This run uses the ASAP7 PDK with modified .lib files. The gates' delay, capacitance and power values were changed, so the results differ from those of the original ASAP7. The other PDK files (.lef, .gds, wire RC) are unchanged.

===== src/rtl/aux_uart_word_loader.sv =====
// aux_uart_word_loader
//
// Receives 8N1 bytes on the auxiliary boot UART line and packs them
// little-endian into 32-bit words for program-memory loading. Each
// completed word is presented with an auto-incrementing word address
// and a one-cycle write strobe.
//
// Ports:
//   clk            system clock
//   reset          synchronous, active-high reset
//   aux_uart_rx    asynchronous serial input, idles high
//   addr_clear     one-cycle pulse; returns the word address to 0
//   byte_valid     one-cycle pulse per byte received with a good stop bit
//   byte_data      last good byte, held until the next good byte
//   word_valid     one-cycle write strobe for word_data / word_addr
//   word_addr      word address of word_data (valid with word_valid)
//   word_data      assembled word {b3,b2,b1,b0}, b0 received first
//   framing_error  one-cycle pulse when the stop bit is sampled low
//   busy           high whenever the receiver is not idle
//
// Handshake: word_valid / byte_valid are strobes with no back-pressure;
// the consumer must accept data in the cycle the strobe is high.
module aux_uart_word_loader #(
    parameter int CLK_FREQUENCY = 50_000_000,
    parameter int BAUD_RATE     = 115200,
    parameter int ADDR_WIDTH    = 12,
    parameter int GAP_BITS      = 32
) (
    input  logic                  clk,
    input  logic                  reset,
    input  logic                  aux_uart_rx,
    input  logic                  addr_clear,
    output logic                  byte_valid,
    output logic [7:0]            byte_data,
    output logic                  word_valid,
    output logic [ADDR_WIDTH-1:0] word_addr,
    output logic [31:0]           word_data,
    output logic                  framing_error,
    output logic                  busy
);

    localparam int DIV       = CLK_FREQUENCY / BAUD_RATE;
    localparam int CW        = $clog2(DIV);
    localparam int GAP_LIMIT = GAP_BITS * DIV;
    localparam int GW        = $clog2(GAP_LIMIT + 1);

    localparam logic [CW-1:0] HALF_LOAD = CW'(DIV / 2 - 1);
    localparam logic [CW-1:0] FULL_LOAD = CW'(DIV - 1);
    localparam logic [GW-1:0] GAP_MAX   = GW'(GAP_LIMIT);

    typedef enum logic [2:0] {
        S_IDLE,
        S_START,
        S_DATA,
        S_STOP,
        S_BREAK
    } state_t;

    state_t                state;
    logic                  rx_meta;
    logic                  rx_s;
    logic [CW-1:0]         cnt;
    logic                  tick;
    logic [2:0]            bit_idx;
    logic [7:0]            shreg;
    logic [1:0]            byte_idx;
    logic [23:0]           word_buf;
    logic [ADDR_WIDTH-1:0] addr_q;
    logic [GW-1:0]         gap_cnt;

    // Two-flop synchronizer; resets to the idle (high) line level so a
    // reset never looks like a start bit.
    always_ff @(posedge clk) begin
        if (reset) begin
            rx_meta <= 1'b1;
            rx_s    <= 1'b1;
        end else begin
            rx_meta <= aux_uart_rx;
            rx_s    <= rx_meta;
        end
    end

    assign tick = (cnt == '0);

    always_ff @(posedge clk) begin
        if (reset) begin
            state         <= S_IDLE;
            cnt           <= '0;
            bit_idx       <= '0;
            shreg         <= '0;
            byte_idx      <= '0;
            word_buf      <= '0;
            addr_q        <= '0;
            gap_cnt       <= '0;
            byte_valid    <= 1'b0;
            byte_data     <= '0;
            word_valid    <= 1'b0;
            word_addr     <= '0;
            word_data     <= '0;
            framing_error <= 1'b0;
            busy          <= 1'b0;
        end else begin
            byte_valid    <= 1'b0;
            word_valid    <= 1'b0;
            framing_error <= 1'b0;

            // Free-running countdown; states reload it on their tick.
            if (!tick) begin
                cnt <= cnt - 1'b1;
            end

            case (state)
                S_IDLE: begin
                    // Long idle line: drop any partially assembled word.
                    if (gap_cnt != GAP_MAX) begin
                        gap_cnt <= gap_cnt + 1'b1;
                    end else begin
                        byte_idx <= '0;
                    end
                    if (!rx_s) begin
                        cnt     <= HALF_LOAD;
                        gap_cnt <= '0;
                        busy    <= 1'b1;
                        state   <= S_START;
                    end
                end
                S_START: begin
                    if (tick) begin
                        if (rx_s) begin
                            // Line went back high before mid-start-bit: glitch.
                            busy  <= 1'b0;
                            state <= S_IDLE;
                        end else begin
                            cnt     <= FULL_LOAD;
                            bit_idx <= '0;
                            state   <= S_DATA;
                        end
                    end
                end
                S_DATA: begin
                    if (tick) begin
                        shreg <= {rx_s, shreg[7:1]};
                        cnt   <= FULL_LOAD;
                        if (bit_idx == 3'd7) begin
                            state <= S_STOP;
                        end else begin
                            bit_idx <= bit_idx + 1'b1;
                        end
                    end
                end
                S_STOP: begin
                    if (tick) begin
                        if (rx_s) begin
                            byte_valid <= 1'b1;
                            byte_data  <= shreg;
                            if (byte_idx == 2'd3) begin
                                word_valid <= 1'b1;
                                word_data  <= {shreg, word_buf};
                                word_addr  <= addr_q;
                                addr_q     <= addr_q + 1'b1;
                                byte_idx   <= '0;
                            end else begin
                                case (byte_idx)
                                    2'd0:    word_buf[7:0]   <= shreg;
                                    2'd1:    word_buf[15:8]  <= shreg;
                                    default: word_buf[23:16] <= shreg;
                                endcase
                                byte_idx <= byte_idx + 1'b1;
                            end
                            busy  <= 1'b0;
                            state <= S_IDLE;
                        end else begin
                            framing_error <= 1'b1;
                            byte_idx      <= '0;
                            state         <= S_BREAK;
                        end
                    end
                end
                S_BREAK: begin
                    // Wait out a held-low line before hunting for a start bit.
                    if (rx_s) begin
                        busy  <= 1'b0;
                        state <= S_IDLE;
                    end
                end
                default: begin
                    busy  <= 1'b0;
                    state <= S_IDLE;
                end
            endcase

            // Placed last so it overrides a same-cycle increment; a word
            // already strobed keeps the address it was latched with.
            if (addr_clear) begin
                addr_q <= '0;
            end
        end
    end

endmodule


===== config.mk =====
export PLATFORM = asap7
export DESIGN_NAME = aux_uart_word_loader
export DESIGN_NICKNAME = d
export VERILOG_FILES = /design/src/rtl/aux_uart_word_loader.sv
export SDC_FILE = /design/constraint.sdc
export NUM_CORES = 1
export LEC_CHECK = 0
export BUFFER_PORTS_ARGS = -buffer_cell BUFx4_ASAP7_75t_R
export CAP_MARGIN = 10
export CORE_ASPECT_RATIO = 2
export CORE_MARGIN = 2.5
export CORE_UTILIZATION = 30
export CORNER = TC
export CTS_BUF_LIST = BUFx8_ASAP7_75t_R
export DETAILED_ROUTE_END_ITERATION = 6
export GPL_ROUTABILITY_DRIVEN = 0
export SLEW_MARGIN = 0
export SYNTH_ARGS = -nofsm -noshare
export SYNTH_HDL_FRONTEND = slang
export SYNTH_SLANG_ARGS = --single-unit
export TC_NLDM_LIB_FILES = /design/modified/asap7sc7p5t_AO_RVT_TT_nldm_211120.lib /design/modified/asap7sc7p5t_INVBUF_RVT_TT_nldm_220122.lib /design/modified/asap7sc7p5t_OA_RVT_TT_nldm_211120.lib /design/modified/asap7sc7p5t_SIMPLE_RVT_TT_nldm_211120.lib /design/modified/asap7sc7p5t_SEQ_RVT_TT_nldm_220123.lib

===== constraint.sdc =====
# times in ps, capacitances in fF
create_clock -name clk -period 501 [get_ports clk]
set_input_delay 150.3 -clock clk [delete_from_list [all_inputs] [get_ports clk]]
set_output_delay 150.3 -clock clk [all_outputs]
set_load 1 [all_outputs]

===== asap7_excerpts/config.mk =====
# From asap7/config.mk (excerpt)
# The design's config.mk overrides what is set with ?=.
export DONT_USE_CELLS          = *x1p*_ASAP7* *xp*_ASAP7*
export DONT_USE_CELLS          += SDF* ICG*
export MIN_ROUTING_LAYER       ?= M2
export MIN_CLK_ROUTING_LAYER   ?= M4
export MAX_ROUTING_LAYER       ?= M7

===== asap7_excerpts/tech.lef =====
# From asap7/lef/asap7_tech_1x_201209.lef (excerpt)
LAYER M1
  TYPE ROUTING ;
  DIRECTION VERTICAL ;
  PITCH 0.036 ;
  WIDTH 0.018 ;
END M1
LAYER M2
  TYPE ROUTING ;
  DIRECTION HORIZONTAL ;
  WIDTH 0.018 ;
  PITCH 0.045 0.036 ;
END M2
LAYER M3
  TYPE ROUTING ;
  DIRECTION VERTICAL ;
  PITCH 0.036 ;
  WIDTH 0.018 ;
END M3
LAYER M4
  TYPE ROUTING ;
  DIRECTION HORIZONTAL ;
  PITCH 0.048 ;
  WIDTH 0.024 ;
END M4
LAYER M5
  TYPE ROUTING ;
  DIRECTION VERTICAL ;
  PITCH 0.048 ;
  WIDTH 0.024 ;
END M5
LAYER M6
  TYPE ROUTING ;
  DIRECTION HORIZONTAL ;
  PITCH 0.064 ;
  WIDTH 0.032 ;
END M6
LAYER M7
  TYPE ROUTING ;
  DIRECTION VERTICAL ;
  PITCH 0.064 ;
  WIDTH 0.032 ;
  TYPE ROUTING ;
  DIRECTION VERTICAL ;
END M7
# From asap7/lef/asap7sc7p5t_28_R_1x_220121a.lef (excerpt)
SITE asap7sc7p5t
  CLASS CORE ;
  SIZE 0.054 BY 0.270 ;
END asap7sc7p5t

===== asap7_excerpts/setRC.tcl =====
# From asap7/setRC.tcl (excerpt)
# kohm/um and fF/um, for estimates until the routed wires are extracted.
set_layer_rc -layer M2 -resistance 4.62311E-02 -capacitance 1.84542E-01
set_layer_rc -layer M3 -resistance 3.63251E-02 -capacitance 1.53955E-01
set_layer_rc -layer M4 -resistance 2.03083E-02 -capacitance 1.89434E-01
set_layer_rc -layer M5 -resistance 1.93005E-02 -capacitance 1.71593E-01
set_layer_rc -layer M6 -resistance 1.18619E-02 -capacitance 1.76146E-01
set_layer_rc -layer M7 -resistance 1.25311E-02 -capacitance 1.47030E-01
set_wire_rc -signal -resistance 3.23151E-02 -capacitance 1.73323E-01
set_wire_rc -clock -resistance 5.13971E-02 -capacitance 1.44549E-01

===== asap7_excerpts/modified/cells.lib =====
/* modified .lib (not the original values) */
/* Excerpt of the modified library that the flow read. Cells: for some kinds of gate, the type with
   the most total area after synthesis of run 1. Some cells of the worst setup path after layout of
   run 1 are included. Some of that path's arcs have their delay table, with only the index points
   near the path's slews and loads. Of an arc's conditions, only those that set its delay on the
   path are kept. Further tables are examples, with their first few index points only. All files
   have the units and conditions of the first. Everything else is left out. */
/* /design/modified/asap7sc7p5t_AO_RVT_TT_nldm_211120.lib (modified) */
library (asap7sc7p5t_AO_RVT_TT_nldm_211120) {
  delay_model : table_lookup;
  capacitive_load_unit (1,ff);
  leakage_power_unit : "1pW";
  time_unit : "1ps";
  voltage_unit : "1V";
  nom_voltage : 0.7;
  lu_table_template (delay_template_7x7_x1) {
    variable_1 : input_net_transition;
    variable_2 : total_output_net_capacitance;
  }
  cell (AO21x1_ASAP7_75t_R) {
    area : 0.08748;
    leakage_power () {
      value : 177.146;
    }
    pin (Y) {
      direction : output;
      function : "(A1 * A2) + (B)";
      timing () {
        related_pin : "A1";
        timing_sense : positive_unate;
        timing_type : combinational;
        cell_rise (delay_template_7x7_x1) {
          index_1 ("5, 10");
          index_2 ("0.72, 1.44, 2.88");
          values ( \
            "12.1165, 14.4947, 18.816", \
            "12.9216, 15.2986, 19.616" \
          );
        }
      }
    }
    pin (A1) {
      direction : input;
      capacitance : 0.633868;
      rise_capacitance : 0.633868;
      fall_capacitance : 0.624126;
    }
    pin (A2) {
      direction : input;
      capacitance : 0.649823;
      rise_capacitance : 0.649823;
      fall_capacitance : 0.649355;
    }
    pin (B) {
      direction : input;
      capacitance : 0.65064;
      rise_capacitance : 0.643541;
      fall_capacitance : 0.65064;
    }
  }
}
/* /design/modified/asap7sc7p5t_INVBUF_RVT_TT_nldm_220122.lib (modified) */
library (asap7sc7p5t_INVBUF_RVT_TT_nldm_211120) {
  lu_table_template (delay_template_7x7_x1) {
    variable_1 : input_net_transition;
    variable_2 : total_output_net_capacitance;
  }
  cell (BUFx2_ASAP7_75t_R) {
    area : 0.0729;
    leakage_power () {
      value : 263.302;
    }
    pin (Y) {
      direction : output;
      function : "A";
      timing () {
        related_pin : "A";
        timing_sense : positive_unate;
        timing_type : combinational;
        cell_rise (delay_template_7x7_x1) {
          index_1 ("5, 10, 20");
          index_2 ("1.44, 2.88");
          values ( \
            "9.94068, 11.8869", \
            "10.9842, 12.8895", \
            "12.8805, 14.7987" \
          );
        }
      }
    }
    pin (A) {
      direction : input;
      capacitance : 0.619764;
      rise_capacitance : 0.619764;
      fall_capacitance : 0.619707;
    }
  }
  cell (INVx1_ASAP7_75t_R) {
    area : 0.04374;
    leakage_power () {
      value : 72.6455;
    }
    pin (Y) {
      direction : output;
      function : "!A";
      timing () {
        related_pin : "A";
        timing_sense : negative_unate;
        timing_type : combinational;
        cell_rise (delay_template_7x7_x1) {
          index_1 ("40, 80, 160");
          index_2 ("2.88, 5.76, 11.52");
          values ( \
            "23.436, 33.1684, 51.8858", \
            "32.1548, 45.0853, 64.7012", \
            "44.0406, 62.0598, 88.063" \
          );
        }
      }
    }
    pin (A) {
      direction : input;
      capacitance : 0.836903;
      rise_capacitance : 0.836903;
      fall_capacitance : 0.836523;
    }
  }
}
/* /design/modified/asap7sc7p5t_OA_RVT_TT_nldm_211120.lib (modified) */
library (asap7sc7p5t_OA_RVT_TT_nldm_211120) {
  lu_table_template (delay_template_7x7_x1) {
    variable_1 : input_net_transition;
    variable_2 : total_output_net_capacitance;
  }
  power_lut_template (power_template_7x7_x1) {
    variable_1 : input_transition_time;
    variable_2 : total_output_net_capacitance;
  }
  cell (OA211x2_ASAP7_75t_R) {
    area : 0.11664;
    leakage_power () {
      value : 152.108;
    }
    pin (Y) {
      direction : output;
      function : "(A1 * B * C) + (A2 * B * C)";
      timing () {
        related_pin : "B";
        timing_sense : positive_unate;
        timing_type : combinational;
        when : "(A1 * !A2 * C)";
        cell_rise (delay_template_7x7_x1) {
          index_1 ("10, 20");
          index_2 ("1.44, 2.88");
          values ( \
            "18.3037, 20.996", \
            "19.8584, 22.5494" \
          );
        }
      }
      internal_power () {
        related_pin : "C";
        when : "(!A1 * A2 * B)";
        rise_power (power_template_7x7_x1) {
          index_1 ("5, 10, 20");
          index_2 ("1.44, 2.88, 5.76");
          values ( \
            "0.175153, 0.180906, 0.188257", \
            "0.173318, 0.179201, 0.187057", \
            "0.172012, 0.177444, 0.184827" \
          );
        }
      }
    }
    pin (A1) {
      direction : input;
      capacitance : 0.575949;
      rise_capacitance : 0.570085;
      fall_capacitance : 0.575949;
    }
    pin (A2) {
      direction : input;
      capacitance : 0.609951;
      rise_capacitance : 0.609648;
      fall_capacitance : 0.609951;
    }
    pin (B) {
      direction : input;
      capacitance : 0.464698;
      rise_capacitance : 0.464698;
      fall_capacitance : 0.457308;
    }
    pin (C) {
      direction : input;
      capacitance : 0.477256;
      rise_capacitance : 0.477256;
      fall_capacitance : 0.46711;
    }
  }
}
/* /design/modified/asap7sc7p5t_SIMPLE_RVT_TT_nldm_211120.lib (modified) */
library (asap7sc7p5t_SIMPLE_RVT_TT_nldm_211120) {
  lu_table_template (delay_template_7x7_x1) {
    variable_1 : input_net_transition;
    variable_2 : total_output_net_capacitance;
  }
  power_lut_template (power_template_7x7_x1) {
    variable_1 : input_transition_time;
    variable_2 : total_output_net_capacitance;
  }
  cell (AND3x1_ASAP7_75t_R) {
    area : 0.08748;
    leakage_power () {
      value : 187.414;
    }
    pin (Y) {
      direction : output;
      function : "(A * B * C)";
      timing () {
        related_pin : "A";
        timing_sense : positive_unate;
        timing_type : combinational;
        cell_rise (delay_template_7x7_x1) {
          index_1 ("20, 40, 80");
          index_2 ("11.52, 23.04");
          values ( \
            "56.7578, 93.1128", \
            "60.7978, 97.1632", \
            "66.5481, 102.942" \
          );
        }
      }
    }
    pin (A) {
      direction : input;
      capacitance : 0.672321;
      rise_capacitance : 0.671576;
      fall_capacitance : 0.672321;
    }
    pin (B) {
      direction : input;
      capacitance : 0.630437;
      rise_capacitance : 0.630437;
      fall_capacitance : 0.616855;
    }
    pin (C) {
      direction : input;
      capacitance : 0.629611;
      rise_capacitance : 0.629611;
      fall_capacitance : 0.614776;
    }
  }
  cell (MAJx2_ASAP7_75t_R) {
    area : 0.13122;
    leakage_power () {
      value : 330.357;
    }
    pin (Y) {
      direction : output;
      function : "(A * B) + (A * C) + (B * C)";
      timing () {
        related_pin : "A";
        timing_sense : positive_unate;
        timing_type : combinational;
        cell_rise (delay_template_7x7_x1) {
          index_1 ("5, 10");
          index_2 ("1.44, 2.88, 5.76");
          values ( \
            "21.8065, 25.676, 32.2461", \
            "23.2909, 27.1527, 33.7225" \
          );
        }
      }
    }
    pin (A) {
      direction : input;
      capacitance : 0.836665;
      rise_capacitance : 0.836156;
      fall_capacitance : 0.836665;
    }
    pin (B) {
      direction : input;
      capacitance : 1.57879;
      rise_capacitance : 1.56628;
      fall_capacitance : 1.57879;
    }
    pin (C) {
      direction : input;
      capacitance : 1.34261;
      rise_capacitance : 1.34261;
      fall_capacitance : 1.34145;
    }
  }
  cell (NAND2x1_ASAP7_75t_R) {
    area : 0.08748;
    leakage_power () {
      value : 136.853;
    }
    pin (Y) {
      direction : output;
      function : "(!A) + (!B)";
      timing () {
        related_pin : "A";
        timing_sense : negative_unate;
        timing_type : combinational;
        cell_fall (delay_template_7x7_x1) {
          index_1 ("80, 160, 320");
          index_2 ("2.88, 5.76, 11.52, 23.04");
          values ( \
            "18.4723, 25.9619, 38.5242, 61.027", \
            "23.4057, 33.2818, 48.5931, 73.7752", \
            "28.5826, 42.3811, 62.7059, 93.8271" \
          );
        }
      }
      timing () {
        related_pin : "B";
        timing_sense : negative_unate;
        timing_type : combinational;
        cell_rise (delay_template_7x7_x1) {
          index_1 ("40, 80, 160, 320");
          index_2 ("0.72, 1.44");
          values ( \
            "12.0876, 15.3084", \
            "16.4238, 20.8736", \
            "22.7774, 28.7582", \
            "32.3147, 40.0988" \
          );
        }
      }
      internal_power () {
        related_pin : "B";
        rise_power (power_template_7x7_x1) {
          index_1 ("5, 10, 20");
          index_2 ("0.72, 1.44, 2.88");
          values ( \
            "0.182261, 0.189512, 0.195384", \
            "0.175091, 0.180771, 0.187342", \
            "0.167998, 0.17232, 0.178867" \
          );
        }
      }
    }
    pin (A) {
      direction : input;
      capacitance : 1.16842;
      rise_capacitance : 1.16842;
      fall_capacitance : 1.12569;
    }
    pin (B) {
      direction : input;
      capacitance : 1.16859;
      rise_capacitance : 1.16683;
      fall_capacitance : 1.16859;
    }
  }
  cell (NOR2x1_ASAP7_75t_R) {
    area : 0.08748;
    leakage_power () {
      value : 94.3722;
    }
    pin (Y) {
      direction : output;
      function : "(!A * !B)";
      timing () {
        related_pin : "A";
        timing_sense : negative_unate;
        timing_type : combinational;
        cell_rise (delay_template_7x7_x1) {
          index_1 ("5, 10");
          index_2 ("0.72, 1.44, 2.88");
          values ( \
            "6.83716, 8.90402, 12.9758", \
            "7.94484, 10.028, 14.1209" \
          );
        }
      }
    }
    pin (A) {
      direction : input;
      capacitance : 1.08147;
      rise_capacitance : 1.04084;
      fall_capacitance : 1.08147;
    }
    pin (B) {
      direction : input;
      capacitance : 1.09855;
      rise_capacitance : 1.09855;
      fall_capacitance : 1.09589;
    }
  }
  cell (OR3x1_ASAP7_75t_R) {
    area : 0.08748;
    leakage_power () {
      value : 147.192;
    }
    pin (Y) {
      direction : output;
      function : "(A) + (B) + (C)";
      timing () {
        related_pin : "C";
        timing_sense : positive_unate;
        timing_type : combinational;
        cell_fall (delay_template_7x7_x1) {
          index_1 ("40, 80");
          index_2 ("11.52, 23.04, 46.08");
          values ( \
            "71.6693, 107.976, 180.39", \
            "77.4196, 113.786, 186.186" \
          );
        }
      }
    }
    pin (A) {
      direction : input;
      capacitance : 0.751216;
      rise_capacitance : 0.751216;
      fall_capacitance : 0.748553;
    }
    pin (B) {
      direction : input;
      capacitance : 0.702389;
      rise_capacitance : 0.688014;
      fall_capacitance : 0.702389;
    }
    pin (C) {
      direction : input;
      capacitance : 0.702752;
      rise_capacitance : 0.687036;
      fall_capacitance : 0.702752;
    }
  }
  cell (XNOR2x2_ASAP7_75t_R) {
    area : 0.16038;
    leakage_power () {
      value : 229.441;
    }
    pin (Y) {
      direction : output;
      function : "(A * B) + (!A * !B)";
      timing () {
        related_pin : "A";
        timing_sense : positive_unate;
        timing_type : combinational;
        when : "B";
        cell_rise (delay_template_7x7_x1) {
          index_1 ("5, 10");
          index_2 ("1.44, 2.88, 5.76");
          values ( \
            "20.1097, 23.5035, 29.3317", \
            "21.17, 24.5633, 30.3927" \
          );
        }
      }
    }
    pin (A) {
      direction : input;
      capacitance : 1.00183;
      rise_capacitance : 0.997445;
      fall_capacitance : 1.00183;
    }
    pin (B) {
      direction : input;
      capacitance : 0.968558;
      rise_capacitance : 0.968558;
      fall_capacitance : 0.860843;
    }
  }
}
/* /design/modified/asap7sc7p5t_SEQ_RVT_TT_nldm_220123.lib (modified) */
library (asap7sc7p5t_SEQ_RVT_TT_nldm_220123) {
  lu_table_template (delay_template_7x7) {
    variable_1 : input_net_transition;
    variable_2 : total_output_net_capacitance;
  }
  power_lut_template (passive_power_template_7x1) {
    variable_1 : input_transition_time;
  }
  cell (DFFHQNx1_ASAP7_75t_R) {
    area : 0.2916;
    leakage_power () {
      value : 406.634;
    }
    pin (QN) {
      direction : output;
      function : "IQN";
      timing () {
        related_pin : "CLK";
        timing_sense : non_unate;
        timing_type : rising_edge;
        cell_fall (delay_template_7x7) {
          index_1 ("10, 20");
          index_2 ("5.76, 11.52");
          values ( \
            "68.7232, 88.1121", \
            "71.8011, 91.1967" \
          );
        }
      }
    }
    pin (CLK) {
      direction : input;
      capacitance : 0.536452;
      rise_capacitance : 0.536148;
      fall_capacitance : 0.536452;
      internal_power () {
        when : "(!D * !QN)";
        fall_power (passive_power_template_7x1) {
          index_1 ("5, 10");
          values ( \
            "0.464808, 0.462028" \
          );
        }
      }
    }
    pin (D) {
      direction : input;
      capacitance : 0.631469;
      rise_capacitance : 0.631469;
      fall_capacitance : 0.627948;
    }
    ff (IQN,IQNN) {
      clocked_on : "CLK";
      next_state : "!D";
    }
  }
}

(results with the modified .lib)
Yosys cells after proc, flatten, opt, wreduce, memory -nomap -nowiden
Cells that the tools add are included.
Widths: inputs -> output; s select.
{ "totals": {"ff_bits": 133, "out_inout_bits": 56, "wordCells": 104} }
{ "classes": {"n_addsub": 5, "n_eq_ne": 19, "muxes": 34, "bitwise": 6, "n_reduce_logical": 21} }
{ "ops": {"columns": ["cell", "n"], "rows": [
  ["$mux 9", 5],
  ["$mux 3", 11],
  ["$mux 14", 2],
  ["$pmux 9 s3", 1],
  ["$reduce_and 5->1", 4],
  ["$ne 2x2->1 const B", 9],
  ["$pmux 3 s5", 1],
  ["$add 14x1->14 const B", 1],
  ["$ne 14x14->1 const B", 1],
  ["$add 12x1->12 const B", 1],
  ["$mux 2", 5],
  ["$logic_not 9->1", 1],
  ["$reduce_and 3->1", 3],
  ["$sub 9x1->9 const B", 1],
  ["$eq 3x2->1 const B", 2],
  ["$eq 3x3->1 const B", 2],
  ["$mux 1", 6],
  ["$not 1->1", 6],
  ["$pmux 3 s2", 1],
  ["$reduce_and 6->1", 1],
  ["$reduce_or 2->1", 3],
  ["$ne 2x1->1 const B", 2],
  ["$pmux 1 s4", 1],
  ["$pmux 2 s2", 1],
  ["other kinds (12)", 14]
]} }

Longest topological paths before layout
Gate-level depths: netlist of run 1.
{ "depth": {"word_depth": 5, "ltp_mapped": 9, "ltp_nobuf": 6} }

Worst setup path before layout of run 1
Ideal clock, no wire load.
{ "synth_timing": {"kind": "register to register", "start": "register gap_cnt[1]", "end": "register gap_cnt[12]", "t_arrival_ps": 274.7, "t_required_ps": 484.1, "slack_ps": 209.5, "stages_incl_launch_ff": 7, "path_buffers": 0, "synth_period_minus_slack_ps": 291.5, "path_cell_list": "DFFHQNx1 OR4x1 OR2x2 OR5x1 OR4x1 NAND2x1 AND3x2"} }
{ "synth_between": {"elab_chain_len": 3} }
{ "synth_lines": {"columns": ["item", "line_no", "rtl"], "rows": [
  ["from (decl)", "69", "logic [GW-1:0] gap_cnt;"],
  ["from (signal assigned)", "116", "gap_cnt <= gap_cnt + 1'b1;"],
  ["$add 14x1->14 / $ne 14x14->1 (equally long branches)", "116, 115", null],
  ["$mux 14 / $ne 2x1->1 (equally long branches)", null, null],
  ["$mux 14 / $reduce_and 2->1 (equally long branches)", null, null]
]} }
Several ways; a longest one is shown, not always the timed one. The select of a mux whose other input is x is not followed.
A chain may end at the register's enable or synchronous reset.

Worst setup path after layout of run 1
{ "layout_timing": {"start": "register rx_s", "end": "register word_buf[9]"} }
{ "layout_between": {"elab_chain_len": 1} }
{ "layout_lines": {"columns": ["item", "line_no", "rtl"], "rows": [
  ["from (decl)", "61", "logic rx_s;"],
  ["from (signal assigned)", "79", "rx_s <= rx_meta;"],
  ["$reduce_and 5->1 (no source line)", null, null],
  ["to (signal assigned)", "165", "2'd1: word_buf[15:8] <= shreg;"],
  ["to (decl)", "67", "logic [23:0] word_buf;"]
]} }
No other way between the ends.

Cells and area after synthesis of run 1, for the excerpt's cell types
{ "synth_cells_by_type": {"columns": ["cell", "n", "area_um2"], "rows": [
  ["DFFHQNx1", 133, 38.783],
  ["OA211x2", 93, 10.848],
  ["NAND2x1", 81, 7.086],
  ["INVx1", 97, 4.243],
  ["BUFx2", 39, 2.843],
  ["AND3x1", 29, 2.537],
  ["AO21x1", 27, 2.362],
  ["OR3x1", 16, 1.400],
  ["XNOR2x2", 8, 1.283],
  ["NOR2x1", 11, 0.962],
  ["MAJx2", 1, 0.131],
  ["other types (16)", 92, 9.900],
  ["total", 627, 82.377]
]} }

Slew, load and delay along the final worst setup path of run 1
Extracted parasitics: loads include the wires, and delays are computed at the effective capacitance, not at the whole load.
{ "layout_launch": {"kind": "register to register", "launch_clk_at_ps": 37.3} }
{ "layout_path_arcs": {"columns": ["cell", "pins", "edge_in_out", "input_wire_delay_ps", "in_slew_ps", "load_cap_fF", "arc_delay_ps", "out_arrival_ps"], "rows": [
  ["DFFHQNx1", "CLK to QN", "rise to fall", 0.0, 11.1, 10.71, 85.2, 122.5],
  ["INVx1", "A to Y", "fall to rise", 1.3, 84.2, 3.18, 34.1, 157.9],
  ["AND3x1", "A to Y", "rise to rise", 0.2, 40.4, 12.47, 63.0, 221.1],
  ["NAND2x1", "A to Y", "rise to fall", 1.1, 96.3, 7.58, 31.1, 253.2],
  ["OR3x1", "C to Y", "fall to fall", 1.4, 43.6, 15.94, 84.4, 339.0],
  ["NAND2x1", "B to Y", "fall to rise", 2.7, 117.5, 0.61, 18.6, 360.3],
  ["OA211x2", "B to Y", "rise to rise", 0.0, 19.9, 0.67, 18.4, 378.8]
]} }
{ "layout_path_end": {"t_arrival_ps": 378.8, "t_required_ps": 526.0, "slack_ps": 147.1} }

(results with the modified .lib)
==> flow_summary.ini, run 1 <==
[run_status]
run_status = completed

[pwr]
clockPowerShare = 0.395
comb_power_share = 0.165
netSwitchingFraction = 0.348
peakVddDrop_uv = 2470
leakagePower_uw = 0.152
power_report.internal_total_uw = 420
powerDensity_nw_per_um2 = 6750
pwr-share-seq = 0.440
net-switching-power_uw = 224

[die]
dieArea_um2 = 475
design.core.area_um2 = 271
die_height_um = 28.4
design.portCount = 60
die-width_um = 16.7
num_rows = 86
start_util = 0.304

[worst_setup_path]
arrival_time_of_the_worst_setup_path_ps = 379
cp-start-kind = flip-flop
cp_data_required_time_ps = 526
worst_path_most_repeated_cell = NAND2x1_ASAP7_75t_R
worst_path_max_delay_cell = DFFHQNx1_ASAP7_75t_R
crit_path_end_kind = flip-flop
crit_path_max_incr_delay_ps = 85
crit_path_max_fanout = 16
critPathKind = flip-flop to flip-flop
critical_path.cell_chain = INVx1 -> AND3x1 -> NAND2x1 -> OR3x1 -> NAND2x1 -> OA211x2

[timing]
min_period_ps = 354
final.setup_skew_ps = 3.27
timing.setup.tns_ps = 0
final.period_utilization = 0.706
slew_worst_pin_ps = 175
rsz0062_at_grt = false
drv_slew = 0
slew_headroom = 0.454
finalHoldViolCount = 0
timing.hold.ws_ps = 41.0
max_freq_ghz = 2.83
timing.final.setup_violations = 0

[detailed_routing]
drt-wirelength-per-cell_um = 1.86
detailedRoute.firstPassIterationCount = 6
drc = 0
m2Wirelength_um = 642
detail_route.wirelength_mm = 1.59
postRouteAntennaNets = 0
vias = 5259
m4_wirelength_um = 109
vias_per_cell = 6.14
detail_route.iter0.violations = 180
m3_length_um = 789

[global_route]
first_global_vias = 4825
grt_start_max_net_pins = 97
grt_use_total = 0.0417
first_pass_grt_wire_length_mm = 2.54
grt_overflow = 0

[final_layout]
layout-area-overhead-vs-synth_pct = 15.8
final_layout_size_suffix_gt1_frac = 0.360
antenna_cells_inserted = 0
finalNetCount = 675

[clock_tree]
post_cts_hold_buffer_count = 0
cts_root_buf = BUFx8_ASAP7_75t_R
clkSinkCount = 133
htreeDepth = 4
cts_tree = built
numCtsBuffers = 17
clockBufferDepth = 2
clkLatencyLatePin_ps = 37
cts_resized = 0
postCtsSetupBuffers = 0
cts.clk_slew.worst_paths_ps = 11

[synth]
syn-instance-count = 627
synth_largest_type_area_fraction = 0.471
primary_ff_master_synth = DFFHQNx1_ASAP7_75t_R
seq_area_frac_synth = 0.471
mappedNetlistArea_um2 = 82.4
synthesis.nets = 631
postSynth.asyncResetShare = 0
post-synth-top-count-cell = DFFHQNx1_ASAP7_75t_R
netlist-cell-type-count = 27
ys_top_cells_by_area = DFFHQNx1_ASAP7_75t_R (47%), OA211x2_ASAP7_75t_R (13%), NAND2x1_ASAP7_75t_R (8.6%)
netlist_top_cells_count = DFFHQNx1_ASAP7_75t_R (133), INVx1_ASAP7_75t_R (97), OA211x2_ASAP7_75t_R (93), NAND2x1_ASAP7_75t_R (81), BUFx2_ASAP7_75t_R (39)
synthesis.area_per_instance_um2 = 0.131
synth.yosys.warnings = 1
synth.largest_area_cell = DFFHQNx1_ASAP7_75t_R
postSynthRegisterBits = 133

[placement]
buffer_ports.inserted = 59
detailedPlacementHpwl_mm = 1.15

[worst_hold_path]
min_path_type = flip-flop to flip-flop

[flow_run]
drv_cap = 0
## placed cells by master, fill, tap and decap left out, drive strengths merged, types with 11 or more instances in the layout
| master | count |
|---|---|
| NAND2 | 81 |
| AO21 | 27 |
| BUF | 82 |
| OA211 | 93 |
| DFFHQN | 133 |
| AND3 | 30 |
| AND2 | 24 |
| INV | 111 |
| NOR2 | 11 |
| OR3 | 16 |
## registers in the layout (all words and copies together), names as in the netlist
register and cells:
shreg 8, byte_idx 2, byte_valid 1, word_buf 24, word_addr 12, busy 1, gap_cnt 14, framing_error 1
state 3, cnt 9, rx_meta 1, word_valid 1, byte_data 8, addr_q 12, rx_s 1, bit_idx 3
word_data 32
## path summary, 6_finish.rpt
| check | from | slack [ps] | endpoint | cells after the start |
|---|---|---|---|---|
| min | rx_meta$_SDFF_PP1_ | 41 | rx_s$_SDFF_PP1_ | 1 |
| max reg2reg | rx_s$_SDFF_PP1_ | 147 | word_buf[9]$_SDFFE_PP0P_ | 6 |
| min reg2reg | rx_meta$_SDFF_PP1_ | 41 | rx_s$_SDFF_PP1_ | 1 |
| max | rx_s$_SDFF_PP1_ | 147 | word_buf[9]$_SDFFE_PP0P_ | 6 |
## critical path: cells and delay by family (launching register included)
kind                   cells  cell delay (ps)
AO/OA/AOI/OAI              1               18
buffers and inverters      1               34
flip-flops                 1               85
AND/OR/NAND/NOR            4              197
## kinds of logic (layout without fill, tap and decap cells)
kind of cell	Yosys count	count (layout)	share of synthesized area
compound gates	150	150	0.204
xor+xnor	11	11	0.0216
fa+ha+maj	1	1	0.00159
buf+inv	136	193	0.0860
flops	133	133	0.471
simple gates	196	196	0.216
## final cells by class
type | count | area [um2]
timing repair buffer | 64 | 6.52
inverter | 97 | 4.26
clock buffer | 18 | 3.15
clock inverter | 14 | 1.12
tap | 172 | 5.02
sequential | 133 | 38.8
multi-input combinational | 358 | 36.5
fill | 1297 | 175
## metrics by stage
stage	area [um2]	instances	power (uW)	setup WS, ps	utilization
2_1_floorplan	82.4	627	385	209	-
3_3_place_gp	91.1	824	395	151	0.336
3_5_place_dp	91.1	824	395	147	0.336
4_1_cts	95.4	856	649	151	0.352
5_1_grt	95.4	856	665	134	0.352
6_report	95.4	856	644	147	0.352
## routing by layer
| metal | part of all wire | track usage | vias up |
|---|---|---|---|
| M1 | - | - | 2197 |
| M7 | 0 | 0 | - |
| M6 | 0 | 0 | 0 |
| M3 | 0.50 | 0.0831 | 188 |
| M2 | 0.40 | 0.0879 | 2834 |
| M5 | 0.031 | 0.0151 | 0 |
| M4 | 0.069 | 0.0170 | 40 |
## power groups by stage
| stage | clock network [uW] | logic, uW | registers, uW |
|---|---|---|---|
| floorplan | 0 | 98.4 | 287 |
| global placement | 0 | 105 | 289 |
| detailed placement | 0 | 105 | 289 |
| CTS | 260 | 106 | 284 |
| global route | 269 | 111 | 284 |
| finish | 254 | 106 | 283 |
(Power assumes the default switching activity.)
==> run 2, diff against run 1 <==
- clock period: 501 -> 345 ps (I/O delays scaled with it)
(results with the modified .lib)
==> flow_summary.ini, run 2 (same netlist as run 1, synthesis figures left out) <==
[run_status]
run_status = completed

[global_route]
grt_start_max_net_pins = 57
grt_overflow = 0
first_global_vias = 4839
first_pass_grt_wire_length_mm = 2.53
grt_use_total = 0.0419

[timing]
slew_headroom = 0.718
timing.final.setup_violations = 0
final_critical_path_setup_slack_ps = 45.5
rsz0062_at_grt = false
max_freq_ghz = 3.34
final.period_utilization = 0.868
drv_slew = 0
slew_worst_pin_ps = 90.1
final.setup_skew_ps = 3.32
finalHoldViolCount = 0
timing.setup.tns_ps = 0
min_period_ps = 300

[worst_setup_path]
critPathKind = flip-flop to flip-flop
critical_path.cell_chain = OR4x1 -> OR2x2 -> OR5x1 -> OR4x1 -> NAND2x1 -> AND3x2
crit_path_max_fanout = 7
worst_path_max_delay_cell = DFFHQNx1_ASAP7_75t_R
cp_data_required_time_ps = 370
cp-start-kind = flip-flop
crit_path_end_kind = flip-flop
arrival_time_of_the_worst_setup_path_ps = 325
crit_path_max_incr_delay_ps = 68
worst_path_most_repeated_cell = OR4x1_ASAP7_75t_R

[clock_tree]
cts_resized = 0
clkSinkCount = 133
numCtsBuffers = 17
cts_tree = built
clkLatencyLatePin_ps = 37
htreeDepth = 4
cts.clk_slew.worst_paths_ps = 10
post_cts_hold_buffer_count = 0
cts_root_buf = BUFx8_ASAP7_75t_R
clockBufferDepth = 2
postCtsSetupBuffers = 0

[placement]
preCtsSetupSlack_ps = 42.0
detailedPlacementHpwl_mm = 1.17
buffer_ports.inserted = 59
numPlacedInstances = 835
placed_area_um2 = 92.0

[final_layout]
layout-area-overhead-vs-synth_pct = 16.7
final_layout_size_suffix_gt1_frac = 0.365
layout_commonest_cell = DFFHQNx1_ASAP7_75t_R
finish.utilization = 0.355
antenna_cells_inserted = 0
largest_reg_flops = 32
layout.area.seq_um2 = 38.8
finalNetCount = 686
fillCellCount = 1282
final_cell_mix = DFFHQNx1_ASAP7_75t_R (133), INVx1_ASAP7_75t_R (99), OA211x2_ASAP7_75t_R (93), NAND2x1_ASAP7_75t_R (81), BUFx4_ASAP7_75t_R (59)
top_register = word_data
largestRegisters = word_data x32, word_buf x24, gap_cnt x14
finalNonFillerCells = 866
multi_input_comb_area_um2 = 36.5
finalInstanceArea_um2 = 96.1

[detailed_routing]
postRouteAntennaNets = 0
detail_route.iter0.violations = 208
drt-wirelength-per-cell_um = 1.84
detailedRoute.firstPassIterationCount = 4
drc = 0
detail_route.wirelength_mm = 1.60
vias = 5275
vias_per_cell = 6.09

[die]
start_util = 0.304
design.core.area_um2 = 271
dieArea_um2 = 475
die_height_um = 28.4
die-width_um = 16.7
design.portCount = 60
num_rows = 86

[pwr]
peakVddDrop_uv = 2410
powerDensity_nw_per_um2 = 9510
leakagePower_uw = 0.156

[worst_hold_path]
min_path_type = flip-flop to flip-flop

[flow_run]
drv_cap = 0
-- run 2: cell count changes in the layout (fill, tap and decap cells not counted), sizes merged --
cell  delta
BUF     +12
INV      -2
-- run 2: metrics by stage --
step / power (uW) / hold slack [ps]
after global placement: 575 / 41.2
after detailed placement: 575 / 41.4
after CTS: 921 / 41.4
final: 914 / 41.7
after floorplan: 560 / 41.0
after global routing: 942 / 43.3
-- run 2: worst paths after layout --
kind                                start                       end  slack, ps  cells past startpoint
hold / removal         rx_meta$_SDFF_PP1_           rx_s$_SDFF_PP1_         42                      1
setup / recovery  gap_cnt[1]$_SDFFE_PP0P_  gap_cnt[12]$_SDFFE_PP0P_         45                      6
hold reg to reg        rx_meta$_SDFF_PP1_           rx_s$_SDFF_PP1_         42                      1
setup reg to reg  gap_cnt[1]$_SDFFE_PP0P_  gap_cnt[12]$_SDFFE_PP0P_         45                      6
-- run 2: per-layer routing --
| metal | part of all wire | up-vias | routed length, um | global-route usage |
|---|---|---|---|---|
| M1 | - | 2218 | - | - |
| M2 | 0.39 | 2848 | 621 | 0.0836 |
| M3 | 0.50 | 170 | 804 | 0.0851 |
| M4 | 0.080 | 39 | 128 | 0.0210 |
| M5 | 0.026 | 0 | 42 | 0.0142 |
| M6 | 0 | 0 | 0 | 0 |
| M7 | 0 | - | 0 | 0 |
-- run 2: area by class of cell --
class                      count  share of cell area
clock buffer                  19              0.0346
clock inverter                12             0.00774
inverter                      97              0.0443
multi-input combinational    358               0.380
sequential                   133               0.404
tap                          172              0.0522
timing repair buffer          75              0.0778
-- run 2: critical path, delay by kind of cell (launching register included) --
kind	cells	cell delay, ps
flip-flops	1	68
AND/OR/NAND/NOR	6	219
-- run 2: where the power goes --
| group | internal [uW] | leakage, uW | switching [uW] | total, uW |
|---|---|---|---|---|
| clock network | 152 | 0.00974 | 193 | 345 |
| registers | 394 | 0.0516 | 16.1 | 410 |
| logic | 64.6 | 0.0946 | 94.3 | 159 |
| total | 611 | 0.156 | 303 | 914 |
